`src/rtl/sat_accumulator_pkg.sv`:
```
// ----------------------------------------------------------------------------
// sat_accumulator_pkg
//   Shared definitions for the saturating frame accumulator.
//   - acc_state_t : frame FSM encoding (ACCUM collects beats, HOLD presents
//                   the finished result until the consumer takes it).
//   - DEF_BITWIDTH / DEF_COUNT_W : default sample and beat-counter widths.
// ----------------------------------------------------------------------------
package sat_accumulator_pkg;

  typedef enum logic {
    ST_ACCUM = 1'b0,
    ST_HOLD  = 1'b1
  } acc_state_t;

  localparam int DEF_BITWIDTH = 32;
  localparam int DEF_COUNT_W  = 8;

endpackage

```
`src/rtl/capped_adder.sv`:
```
// ----------------------------------------------------------------------------
// capped_adder
//   Combinational signed adder that clamps to the two's-complement rails
//   instead of wrapping.
// Ports
//   a, b : signed operands, BITWIDTH bits
//   sum  : a + b clamped to [-2^(BITWIDTH-1), 2^(BITWIDTH-1)-1]
// ----------------------------------------------------------------------------
module capped_adder #(
  parameter int BITWIDTH = 32
) (
  input  logic signed [BITWIDTH-1:0] a,
  input  logic signed [BITWIDTH-1:0] b,
  output logic signed [BITWIDTH-1:0] sum
);

  localparam logic signed [BITWIDTH-1:0] SAT_MAX = {1'b0, {(BITWIDTH-1){1'b1}}};
  localparam logic signed [BITWIDTH-1:0] SAT_MIN = {1'b1, {(BITWIDTH-1){1'b0}}};

  // One guard bit is enough: overflow shows up as the guard bit disagreeing
  // with the top result bit, and the guard bit gives the true sign.
  function automatic logic signed [BITWIDTH-1:0] clamp_add(
    input logic signed [BITWIDTH-1:0] x,
    input logic signed [BITWIDTH-1:0] y
  );
    logic signed [BITWIDTH:0] wide;
    wide = {x[BITWIDTH-1], x} + {y[BITWIDTH-1], y};
    if (wide[BITWIDTH] != wide[BITWIDTH-1])
      clamp_add = wide[BITWIDTH] ? SAT_MIN : SAT_MAX;
    else
      clamp_add = wide[BITWIDTH-1:0];
  endfunction

  assign sum = clamp_add(a, b);

endmodule

```
`src/rtl/sat_accumulator.sv`:
```
// ----------------------------------------------------------------------------
// sat_accumulator
//   Streaming signed saturating accumulator. Sums a frame of samples (frame
//   ends on in_last) with clamp-to-rail arithmetic and presents one result
//   word with the beat count and a sticky clip flag.
// Ports
//   clk, rst   : clock, synchronous active-high reset
//   in_valid   : sample valid          in_ready  : sample accepted this cycle
//   in_data    : signed sample          in_last   : final beat of the frame
//   out_valid  : result valid           out_ready : consumer accepts result
//   out_sum    : saturated frame sum    out_count : beats in frame (saturating)
//   out_sat    : some add in the frame clipped to a rail
// ----------------------------------------------------------------------------
module sat_accumulator
  import sat_accumulator_pkg::*;
#(
  parameter int BITWIDTH = DEF_BITWIDTH,
  parameter int COUNT_W  = DEF_COUNT_W
) (
  input  logic                       clk,
  input  logic                       rst,
  input  logic                       in_valid,
  output logic                       in_ready,
  input  logic signed [BITWIDTH-1:0] in_data,
  input  logic                       in_last,
  output logic                       out_valid,
  input  logic                       out_ready,
  output logic signed [BITWIDTH-1:0] out_sum,
  output logic        [COUNT_W-1:0]  out_count,
  output logic                       out_sat
);

  acc_state_t                 state;
  logic signed [BITWIDTH-1:0] acc;
  logic        [COUNT_W-1:0]  cnt;
  logic                       sat;

  logic signed [BITWIDTH-1:0] sum_capped;
  logic signed [BITWIDTH-1:0] raw_sum;
  logic                       clip;
  logic        [COUNT_W-1:0]  cnt_n;
  logic                       sat_n;
  logic                       unused_raw_low;

  capped_adder #(
    .BITWIDTH(BITWIDTH)
  ) u_adder (
    .a  (acc),
    .b  (in_data),
    .sum(sum_capped)
  );

  // Clip is taken from the wrapped sum: like-signed operands whose wrapped
  // result flips sign have overflowed, so the adder output sits on a rail.
  assign raw_sum        = acc + in_data;
  assign unused_raw_low = ^raw_sum[BITWIDTH-2:0];
  assign clip           = (acc[BITWIDTH-1] == in_data[BITWIDTH-1]) &&
                          (raw_sum[BITWIDTH-1] != acc[BITWIDTH-1]);

  assign cnt_n = (&cnt) ? cnt : cnt + COUNT_W'(1);
  assign sat_n = sat | clip;

  // Handshake flags decode directly from the state register.
  assign in_ready  = (state == ST_ACCUM);
  assign out_valid = (state == ST_HOLD);

  // ---- frame accumulation / result register stage ----
  always_ff @(posedge clk) begin
    if (rst) begin
      state     <= ST_ACCUM;
      acc       <= '0;
      cnt       <= '0;
      sat       <= 1'b0;
      out_sum   <= '0;
      out_count <= '0;
      out_sat   <= 1'b0;
    end else begin
      unique case (state)
        ST_ACCUM: begin
          if (in_valid) begin
            if (in_last) begin
              out_sum   <= sum_capped;
              out_count <= cnt_n;
              out_sat   <= sat_n;
              acc       <= '0;
              cnt       <= '0;
              sat       <= 1'b0;
              state     <= ST_HOLD;
            end else begin
              acc <= sum_capped;
              cnt <= cnt_n;
              sat <= sat_n;
            end
          end
        end
        ST_HOLD: begin
          if (out_ready)
            state <= ST_ACCUM;
        end
        default: state <= ST_ACCUM;
      endcase
    end
  end

endmodule

```
`config.mk`:
```
export PLATFORM = ihp-sg13g2
export DESIGN_NAME = sat_accumulator
export DESIGN_NICKNAME = d
export VERILOG_FILES = /design/src/rtl/sat_accumulator_pkg.sv /design/src/rtl/capped_adder.sv /design/src/rtl/sat_accumulator.sv
export SDC_FILE = /design/constraint.sdc
export NUM_CORES = 1
export LEC_CHECK = 0
export ABC_AREA = 1
export BUFFER_PORTS_ARGS = -buffer_cell sg13g2_buf_2
export CAP_MARGIN = 20
export CORE_MARGIN = 24
export CORE_UTILIZATION = 60
export DETAILED_ROUTE_END_ITERATION = 8
export PLACE_DENSITY = 0.84
export SYNTH_ARGS = -nofsm -noshare
export SYNTH_HDL_FRONTEND = slang
export SYNTH_HIERARCHICAL = 1
export SYNTH_SLANG_ARGS = --single-unit
```
`constraint.sdc`:
```
create_clock -name clk -period 5.24 [get_ports clk]
set_input_delay 1.048 -clock clk [delete_from_list [all_inputs] [get_ports clk]]
set_output_delay 1.048 -clock clk [all_outputs]
set_load 0.005 [all_outputs]
```
-- Word-level counts from Yosys, hierarchy flattened
Cells that the tools add are included.
- memories: 0
- input bits: 37
- bits in writable memories: 0
- latch bits: 0
- ROM bits: 0
- register bits after elaboration: 83
- output and inout port bits: 43
- logic and storage cells: 29
- add/subtract/negate cells: 3
- multiplexer cells: 10
- shifts and indexed selects: 0
- order comparisons: 0
- bitwise gates (word level): 2
- equality and inequality tests: 3
- reductions and logical operators: 4
- multipliers: 0
- div/mod/pow operators: 0
- operators by type and width (cell ; count):
    32-bit two-way mux ; 3
    32-bit by 32-bit adder with 33-bit output ; 1
    32-bit adder ; 1
    8-bit two-way mux ; 2
    8-bit by 1-bit adder with 8-bit output, second input constant ; 1
    8-bit AND reduction ; 1
    1-bit two-way mux ; 4
    3-bit AND reduction ; 1
    1-bit inequality test ; 2
    1-bit one-hot mux with 2 select lines ; 1
    2-bit AND reduction ; 1
    1-bit equality test ; 1
    1-bit logical AND ; 1
    1-bit NOT ; 1
    1-bit OR ; 1

-- Depth between registers and ports, before layout
Gate-level depths: netlist of run 1.
- word-level depth: 5
- mapped depth: 39
- mapped depth without buffers: 38

-- By module
The synthesis of run 1 kept the hierarchy.
- modules (own cells, without submodules) (module ; area an instance (um^2) ; cells each ; instances ; seq. area each (um^2)):
    sat_accumulator ; 7339.8 ; 493 ; 1 ; 4066.1
    capped_adder ; 2952.0 ; 344 ; 1 ; 0.0

-- Worst setup path before layout of run 1
Ideal clock, no wire load.
- path type: input-to-reg
- start point: input port in_data[0]
- end point: register acc[30]
- slack: 1.943 ns
- data required time: 5.118 ns
- library setup time: 0.122 ns
- cell stages on the path: 39
- path buffers: 2
- arrival: 3.175 ns
- cells stage by stage: nand2_2 -> inv_1 -> nor2b_2 -> nand2_2 -> nand2_2 -> nand2_2 -> nand2_2 -> nand3_1 -> nand2_2 -> nand3_1 -> nand2_2 -> nand2_2 -> nand2b_2 -> nand2_2 -> nand2_2 -> nand2_2 -> nand2_2 -> nand2_2 -> [... 3 more ...] -> nand2_2 -> nand2_2 -> nand2_2 -> nand2_2 -> nand3_1 -> nand2_1 -> nand3_1 -> nand2_1 -> nand2_2 -> nand2_2 -> nand3_1 -> nand3_1 -> buf_8 -> buf_8 -> nand3_1 -> nand2_1 -> a22oi_1 -> nor2_1
- cells in the longest elaborated chain, start to end: 4
- elaborated cells on any way between the ends: 5
- those cells by class: add/sub: 1; eq/ne: 1; mux: 3
- ends and longest elaborated chain (element ; RTL line ; text):
    start, declared ; sat_accumulator.sv:24 ; input logic signed [BITWIDTH-1:0] in_data,
    32-bit by 32-bit adder with 33-bit output (*) ; capped_adder.sv:27 ; wide = {x[BITWIDTH-1], x} + {y[BITWIDTH-1], y};
    32-bit two-way mux or 1-bit inequality test (tied branches) ; capped_adder.sv:29, capped_adder.sv:28 ;
    32-bit two-way mux (*) ; capped_adder.sv:28 ; if (wide[BITWIDTH] != wide[BITWIDTH-1])
    via sum_capped[30] ; sat_accumulator.sv:38 ; logic signed [BITWIDTH-1:0] sum_capped;
    32-bit two-way mux (*) ; sat_accumulator.sv:81 ; if (in_last) begin
    end signal, assigned ; sat_accumulator.sv:90 ; acc <= sum_capped;
    end, declared ; sat_accumulator.sv:34 ; logic signed [BITWIDTH-1:0] acc;
Mark *: on every way through the listed nets, which the timed path passes. The rest lies on a longest branch.
A chain may end at the register's enable or synchronous reset.

-- Worst setup path after layout of run 1
- start point: input port in_data[0]
- end point: register acc[1]
Same word-level chain as after synthesis.

==> results.md, run 1 <==
- Most used cell, CP: nand2_2
- Register share of total power: 59.4%
- Initial core utilization: 63.2%
- CP Capture Type: flip-flop
- Power density over the cells: about 130 mW/mm2
- RSZ-0062 raised after global routing: false
- CP max stage delay: roughly 0.20 ns
- Sum Neg Setup Slack: 0 ns
- Min cycle time layout: 3.61 ns
- CTS tree: built
- Cts bufs inserted: 17
- Achievable Freq: 0.277 GHz
- Fill count: about 880
- Final setup fails: 0
- CTS clock-pin slew for the worst setup and hold paths: 0.03 ns
- Root buffer cell: buf_4
- Int Pwr: 0.00121 W
- Worst EP arrival: 3.82 ns
- Die ar.: roughly 0.032 mm2
- # Post-CTS Setup Buffers: 0
- Routed vias/inst: around 5.1
- Yosys reg bits: between 80 and 90
- Switching portion of total power: 21.0%
- Via count: 5311
- Boundary Pins: 80
- Final Max Tran Viols: 0
- Hold WC Path Type: flip-flop to flip-flop
- Ys Warns: 4
- Max-fanout violation count: 1
- Commonest cells after routing, fill and taps aside: nand2_1, inv_1, nor2_1, dfrbpq_1, tiehi
- Worst Max-Slew Pin Slew: 0.318 ns
- Largest net degree at the start of global routing: 17
- H-tree depth: 4
- Initial antenna violation count: 0
- Worst r2r src: acc[2]
- Worst Setup Start Kind: input pin
- HPWL after DPL: ~16000 um
- Dominant synthesized flop cell: dfrbpq_1
- Peak supply drop: 11.7 mV
- Gr usage total: 8.32%
- Gpl congestion: 0.490
- FF-to-FF End: acc[1]
- Capture point of the worst path: acc[1]
- Die Ht: 179 um
- Count of maximum capacitance violations: 0
- Number of gates resized after cts: 0
- Area delta synth->final: 16.9%
- Clk sinks: 83
- Worst rel slew slack: ~87%
- Ant. Diodes: 0
- Period utilisation layout: 68.9%
- Gr ovfl total: 0
- Post-route ant nets: 0
- Final Hold Vio Count: 0
- Setup CP Type: input pin to flip-flop
- Core footprint: about 0.016 mm2
- Worst clock skew: 0.00537 ns
- CTS Hold Bufs: 0
- Worst Path Required: 5.45 ns
- Area of the multi-input gates: 0.00533 mm2
- Sequential-to-total area share from yosys stat: 39.5%
- 1st-pass router iterations: 4
- Vias in the first global route: 5367
- Util after Layout: around three quarters
- DR iter-0 viols: about 260
- Worst-path fanout max: 8
- Netlist cell types: 32
- Sw power: 0.000324 W
- Layout Nets: 1061
- Leak pwr: ~300 nW
- DRC viols: 0
- Fraction of layout cells with a size suffix above 1: 13.4%
- FF/Latch Area: 0.00407 mm2
- PortBufs: 79
- Clock Power Share: 27.3%
- CTS max path bufs: 2
- Syn Std Cell Area: 0.0103 mm2
- Die W: 179 um
- R2R cell count: 37
- Tapcells: 0
- First-pass GRT wire length: between 30000 and 40000 um
- Later-pin clock latency in the skew report: 0.33 ns
- Commonest non-fill, non-tap cell in the layout: nand2_1
- CP Launch Point: in_data[0]
- Cells after Synth: 837
- WL/cell: between 15 and 20 um
- Std-Cell Rows: 33
- Final WL: 19300 um
- Syn_area_per_cell: 12.3 um2
- Failing checks: fanout limit
- Comb power frac: 13.3%
- Slowest CP cell: buf_1
- FF-to-FF setup slack: approximately 2.2 ns
- Outcome: finished, violations left
[through the flow]
| step | instance area (um2) | setup WS, ns | power, W | instances | hold WS [ns] |
|---|---|---|---|---|---|
| 6_report | 12000 | 1.63 | 0.00154 | 1035 | 0.295 |
| 2_1_floorplan | 10900 | 1.94 | 0.00106 | 919 | 0.279 |
| 3_5_place_dp | 11600 | 1.30 | 0.00113 | 1005 | 0.289 |
| 4_1_cts | 12000 | 1.66 | 0.00155 | 1035 | 0.300 |
| 3_3_place_gp | 11600 | 1.39 | 0.00112 | 1005 | 0.286 |
| 5_1_grt | 12000 | 1.30 | 0.00160 | 1035 | 0.315 |
[layout make-up]
class	count	area share [%]
Multi-Input combinational cell	616	44.3
Sequential cell	83	33.8
Timing Repair Buffer	114	8.07
Tie cell	83	5.01
Inverter	109	4.95
Clock buffer	17	3.26
Clock inverter	13	0.588
[cells in the mapped netlist (all sizes together) (3+ instances only)]
| master | instances | share of area [%] |
|---|---|---|
| nand2b | 3 | 0.32 |
| buf | 28 | 2.8 |
| nand2 | 268 | 20 |
| and2 | 7 | 0.62 |
| a21oi | 30 | 2.7 |
| xnor2 | 16 | 2.3 |
| a22oi | 33 | 3.5 |
| dfrbpq | 83 | 40 |
| nor2b | 8 | 0.74 |
| or2 | 29 | 2.6 |
| inv | 109 | 5.8 |
| nand3 | 30 | 2.6 |
| nor2 | 98 | 7.1 |
| nor3 | 9 | 0.93 |
| xor2 | 9 | 1.3 |
| a21o | 4 | 0.49 |
| o21ai | 65 | 5.7 |
[routing by layer]
| layer | up-vias | GRT usage (%) | wire length (um) |
|---|---|---|---|
| Metal1 | 2982 | - | - |
| Metal2 | 2225 | 20.9 | 10400 |
| Metal3 | 102 | 13.3 | 8390 |
| Metal4 | 2 | 0 | 546 |
| Metal5 | - | 0 | 2 |
[sequential cells by signal, summed over array words and instances, names as in the netlist]
register   cells
sat            1
out_valid      1
cnt            8
out_sat        1
out_count      8
acc           32
out_sum       32
[power by group through the flow]
stage                     combinational (W)  sequential (W)  clock (W)
after floorplan                    0.000142        0.000920          0
after detailed placement           0.000203        0.000923          0
final                              0.000205        0.000913   0.000420
after CTS                          0.000204        0.000913   0.000430
after global placement             0.000200        0.000922          0
after global routing               0.000232        0.000916   0.000455
[worst min path at each step]
stage            startpoint  slack (ns)            to  depth (start not counted)
2_1_floorplan       out_sat        0.28       out_sat                          2
5_1_grt        out_count[1]        0.32  out_count[1]                          2
3_3_place_gp        out_sat        0.29       out_sat                          2
4_1_cts             out_sat        0.30       out_sat                          2
6_report        out_sum[13]        0.30   out_sum[13]                          2
3_5_place_dp   out_count[5]        0.29  out_count[5]                          2
[logic make-up after synthesis]
group,count (synthesis),share of synthesized area [%]
other,1,0.0705
DFF,83,39.5
and+or+nand+nor,459,35.9
xor gates and xnor gates,25,3.53
AOI/OAI and AO/OA,132,12.4
buffers and inverters,137,8.60
[worst max-delay path, delay by kind of cell]
kind                   cells  cell delay, ns
and+or+nand+nor           35            2.19
AOI/OAI and AO/OA          1            0.07
buffers and inverters      4            0.50
(Power assumes the default switching activity.)
==> run 2: changes to the inputs <==
--- a/config.mk
+++ b/config.mk
@@ -9,9 +9,9 @@
 export BUFFER_PORTS_ARGS = -buffer_cell sg13g2_buf_2
 export CAP_MARGIN = 20
 export CORE_MARGIN = 24
-export CORE_UTILIZATION = 60
+export CORE_UTILIZATION = 59
 export DETAILED_ROUTE_END_ITERATION = 8
-export PLACE_DENSITY = 0.84
+export PLACE_DENSITY = 0.83
 export SYNTH_ARGS = -nofsm -noshare
 export SYNTH_HDL_FRONTEND = slang
 export SYNTH_HIERARCHICAL = 1
==> constraint.sdc (replaced) <==
create_clock -name clk -period 3.8 [get_ports clk]
set_input_delay 0.76 -clock clk [delete_from_list [all_inputs] [get_ports clk]]
set_output_delay 0.76 -clock clk [all_outputs]
set_load 0.005 [all_outputs]
==> run 2 against run 1 <==
Against the previous run: the run still ends with fanout limit unresolved; worst setup slack got worse by 1.1 ns; register-to-register slack got worse by 1.3 ns; sequential share of layout area about the same; via count increased by 1.4%; clock skew decreased by 0.00065 ns; die area increased by 1.2%; critical path type unchanged; critical endpoint is now acc[5]; largest power group unchanged.
==> results.md, run 2 (synthesis results as in run 1) <==
- Layout Nets: 1062
- Worst Setup Start Kind: input pin
- Final setup fails: 0
- Peak supply drop: 2.45 mV
- Final Max Tran Viols: 0
- Initial antenna violation count: 0
- Worst EP arrival: 3.44 ns
- Setup ws final: roughly 0.57 ns
- Vias in the first global route: 5396
- Core footprint: between 0.015 and 0.02 mm2
- GR Util Metal4: 0%
- Failing checks: fanout limit
- Power density over the cells: 176 mW/mm2
- Placed Instances: 1006
- Final non-filler cell total: 1036
- Gr usage total: 8.30%
- Later-pin clock latency in the skew report: approximately 0.33 ns
- Worst Path Buf+Inv: 3
- RSZ-0062 raised after global routing: false
- Placed Instance Area: between 0.01 and 0.015 mm2
- Boundary Pins: 80
- H-tree depth: 4
- CP Launch Point: in_data[0]
- Worst r2r src: acc[2]
- GR peak layer: Metal2
- GR Util Metal3: 13.0%
- Post-route cell area: around 0.012 mm2
- Largest net degree at the start of global routing: 17
- Area delta synth->final: 17.0%
- 1st-pass router iterations: 4
- Root buffer cell: buf_4
- DRC viols: 0
- Achievable Freq: 0.310 GHz
- Post-route ant nets: 0
- WL/cell: 19.1 um
- Most used cell, CP: nand2_2
- Worst Max-Slew Pin Slew: 0.392 ns
- Number of gates resized after cts: 0
- Metal2 Track Usage GR: between 20% and 30%
- Commonest cells after routing, fill and taps aside: nand2_1, inv_1, nor2_1, dfrbpq_1, tiehi
- Final WL: 19800 um
- Cts bufs inserted: 17
- Slowest CP cell: buf_1
- CTS clock-pin slew for the worst setup and hold paths: 0.04 ns
- First-pass GRT wire length: 32400 um
- Max-fanout violation count: 1
- Final Hold Vio Count: 0
- Worst rel slew slack: 84.3%
- CP Capture Type: flip-flop
- Routed vias/inst: 5.20
- HP Start: out_count[2]
- Sum Neg Setup Slack: 0 ns
- Hold WC Path Type: flip-flop to flip-flop
- Worst-path fanout max: 8
- Top flop regs: acc x32, out_sum x32
- Outcome: finished, violations left
- Initial core utilization: 60.7%
- Period utilisation layout: a little under nine tenths
- Worst Path Required: approximately 4 ns
- Commonest non-fill, non-tap cell in the layout: nand2_1
- Min cycle time layout: 3.23 ns
- Pre-CTS WS: 0.282 ns
- CP top delay family: simple AND/OR/NAND/NOR gates
- Count of maximum capacitance violations: 0
- Worst clock skew: about 0.0047 ns
- DR iter-0 viols: approximately 300
- CP max stage delay: ~0.22 ns
- Leak pwr: ~360 nW
- # Post-CTS Setup Buffers: 0
- Die W: 180 um
- HPWL after DPL: 16000 um
- Ant. Diodes: 0
- Gr ovfl total: 0
- CTS Hold Bufs: 0
- Die ar.: 0.0324 mm2
- CTS max path bufs: 2
- Std-Cell Rows: 34
- Fill count: 900
- Gpl congestion: 0.502
- Clk sinks: 83
- CTS tree: built
- Die Ht: 180 um
- Via count: between 5000 and 6000
- Tapcells: 0
- PortBufs: 79
- Fraction of layout cells with a size suffix above 1: 13.4%
- Setup CP Type: input pin to flip-flop
-- run 2: changes by cell type in the layout (fill, tap and decap cells not counted), sizes merged --
| cell | previous run | this run |
|---|---|---|
| buf | 131 | 132 |
-- run 2: metrics by stage --
stage / total power (W) / utilization (%) / hold WS, ns
floorplan: 0.00146 / - / 0.279
global placement: 0.00155 / 68.2 / 0.286
detailed placement: 0.00155 / 68.2 / 0.289
CTS: 0.00213 / 71.0 / 0.300
global route: 0.00221 / 71.0 / 0.309
finish: 0.00212 / 71.0 / 0.295
-- run 2: worst paths after layout --
| kind | end | slack (ns) | cells past startpoint |
|---|---|---|---|
| setup / recovery | acc[5] | 0.57 | 39 |
| hold / removal | out_count[2] | 0.30 | 2 |
| setup reg to reg | acc[5] | 0.83 | 36 |
| hold reg to reg | out_count[2] | 0.30 | 2 |
-- run 2: cell type report --
class / count / area (um2) / share of cell area [%]
flip-flops and latches: 83 / 4070 / 33.8
repair buffers: 115 / 978 / 8.12
clock buffers: 17 / 392 / 3.26
multi-input cells: 616 / 5330 / 44.3
tie cells: 83 / 602 / 5.00
clock inverters: 13 / 70.8 / 0.588
inverters: 109 / 595 / 4.94
-- run 2: worst reg2reg max path: cells and delay by family, from the launching register on --
kind                      cells  stage delay (ns)
AOI/OAI and AO/OA             1             0.07
xor gates and xnor gates      1             0.19
buffers and inverters         1             0.22
DFF                           1             0.25
and+or+nand+nor              33             2.12
-- run 2: routing by layer --
layer   wire length [um]  share of wire [%]
Metal5                 0                  0
Metal4               454                2.3
Metal3              8620                 44
Metal2             10700                 54
-- run 2: power breakdown --
part           internal [W]  switching [W]  total (W)
Combinational      0.000109       0.000174   0.000283
Clock              0.000328       0.000253   0.000581
Sequential          0.00124      0.0000216    0.00126
==> run 3: changes to the inputs <==
--- a/config.mk
+++ b/config.mk
@@ -9,9 +9,11 @@
 export BUFFER_PORTS_ARGS = -buffer_cell sg13g2_buf_2
 export CAP_MARGIN = 20
 export CORE_MARGIN = 24
-export CORE_UTILIZATION = 59
+export CORE_UTILIZATION = 60
+export CTS_BUF_LIST = sg13g2_buf_4
 export DETAILED_ROUTE_END_ITERATION = 8
-export PLACE_DENSITY = 0.83
+export PLACE_DENSITY = 0.84
+export RECOVER_POWER = 50
 export SYNTH_ARGS = -nofsm -noshare
 export SYNTH_HDL_FRONTEND = slang
 export SYNTH_HIERARCHICAL = 1
==> run 3 against run 2 <==
Against the previous run: the run still ends with fanout limit unresolved; utilization is 1.8 points higher; register-to-register slack hardly changed; sequential power hardly changed; die area is 1.2% lower; sequential share of layout area is 0.55 points higher; non-clock buffer count is 5 higher; critical path depth stayed put; wire length is 1.6% lower; cell count is 0.48% higher; via count is 1.2% higher; critical path type unchanged; largest power group unchanged.
==> results.md, run 3 (synthesis results as in run 1) <==
- Outcome: finished, violations left
- Failing checks: fanout limit
- Final WL: 19500 um
- DRC viols: 0
- Peak supply drop: approximately 3.1 mV
- Fraction of layout cells with a size suffix above 1: around 9.1%
- Number of gates resized after cts: 0
- Placed Instance Area: 0.0116 mm2
- Util after Layout: 72.7%
- # Post-CTS Setup Buffers: 0
- Die ar.: 0.0320 mm2
- Worst rel slew slack: 89.8%
- Worst-path fanout max: 8
- FF/Latch Area: 0.00407 mm2
- Area of the multi-input gates: 0.00533 mm2
- CP Capture Type: flip-flop
- Setup ws final: 0.516 ns
- CTS clock-pin slew for the worst setup and hold paths: about 0.05 ns
- Hold WS: 0.301 ns
- Power density over the cells: approximately 160 mW/mm2
- Layout Nets: between 1000 and 1500
- H-tree depth: 4
- Gr usage total: 8.48%
- Initial core utilization: 63.2%
- Min cycle time layout: 3.28 ns
- Pre-CTS WS: 0.238 ns
- Fill count: 895
- Top flop regs: acc x32, out_sum x32
- Achievable Freq: 0.305 GHz
- Root buffer cell: buf_4
- Post-route ant nets: 0
- Area delta synth->final: 15.1%
- Leak pwr: approximately 310 nW
- HPWL after DPL: 16000 um
- Clk sinks: 83
- WL/cell: 18.7 um
- Worst Path Required: around 4 ns
- CTS Hold Bufs: 0
- CTS max path bufs: 2
- Via count: 5450
- CTS tree: built
- Final Hold Vio Count: 0
- Slowest CP cell: nand2_1
- Commonest non-fill, non-tap cell in the layout: nand2_1
- Gr ovfl total: 0
- RSZ-0062 raised after global routing: false
- Boundary Pins: 80
- Std-Cell Rows: 33
- Die W: 179 um
- CP max stage delay: 0.20 ns
- Die Ht: 179 um
- Later-pin clock latency in the skew report: 0.29 ns
- Setup CP Type: input pin to flip-flop
- Largest net degree at the start of global routing: 17
- 1st-pass router iterations: 4
- Count of maximum capacitance violations: 0
- Worst Setup Start Kind: input pin
- Tapcells: 0
- Vias in the first global route: between 5000 and 6000
- DR iter-0 viols: 204
- Commonest cells after routing, fill and taps aside: nand2_1, inv_1, nor2_1
- Gpl congestion: roughly 0.5
- Worst Max-Slew Pin Slew: about 0.26 ns
- Worst clock skew: around 0.0099 ns
- Max-fanout violation count: 1
- Post-route cell area: 0.0118 mm2
- Final setup fails: 0
- Initial antenna violation count: 0
- Cts bufs inserted: 17
- Most used cell, CP: nand2_2
- First-pass GRT wire length: 32000 um
- Sum Neg Setup Slack: 0 ns
- PortBufs: 79
- Worst EP arrival: 3.45 ns
- Period utilisation layout: 86.4%
- Ant. Diodes: 0
- Routed vias/inst: between 5 and 6
- Final Max Tran Viols: 0
- Core footprint: 0.0163 mm2
- Hold WC Path Type: flip-flop to flip-flop
[run 3: cell types whose count changed in the layout (fill, tap and decap cells not counted)]
cell	delta
nand2_1	+1
nor2_2	-1
nor2_1	+1
buf_1	+47
buf_2	-42
buf_4	+16
nand2_2	-1
buf_8	-16
[run 3: path summary, 6_finish.rpt]
| path | from | endpoint | slack [ns] | cells after the start |
|---|---|---|---|---|
| setup / recovery | in_data[0] | acc[21] | 0.52 | 39 |
| hold / removal | out_sum[18] | out_sum[18] | 0.30 | 2 |
| setup reg to reg | acc[1] | acc[21] | 0.83 | 37 |
| hold reg to reg | out_sum[18] | out_sum[18] | 0.30 | 2 |
[run 3: cell type report]
cell class | instances | area share, %
multi-input combinational | 616 | 45.0
timing repair buffer | 120 | 7.92
clock buffer | 17 | 2.08
sequential | 83 | 34.3
tie | 83 | 5.09
clock inverter | 13 | 0.597
inverter | 109 | 5.02
[run 3: power by group]
part           switching (W)  internal [W]  total (W)
combinational       0.000173      0.000105   0.000278
clock               0.000211      0.000174   0.000385
sequential         0.0000219       0.00123    0.00126
total               0.000407       0.00151    0.00192
[run 3: through the flow]
stage | total power (W) | std cells
6_report | 0.00192 | 1041
5_1_grt | 0.00200 | 1041
4_1_cts | 0.00193 | 1041
3_5_place_dp | 0.00155 | 1011
3_3_place_gp | 0.00155 | 1011
2_1_floorplan | 0.00146 | 919
[run 3: layer usage]
metal   part of all wire (%)  vias up  global-route usage [%]  wire length (um)
Metal1                     -     3006                       -                 -
Metal4                   2.3        3                       0               440
Metal5                  0.12        -                       0                24
Metal3                    43      101                    13.2              8470
Metal2                    54     2340                    21.7             10500
[run 3: worst max-delay path: cells and delay by family]
family / cells / cell delay, ns
AND/OR/NAND/NOR: 35 / 2.31
AO/OA/AOI/OAI: 1 / 0.08
buffers and inverters: 3 / 0.31
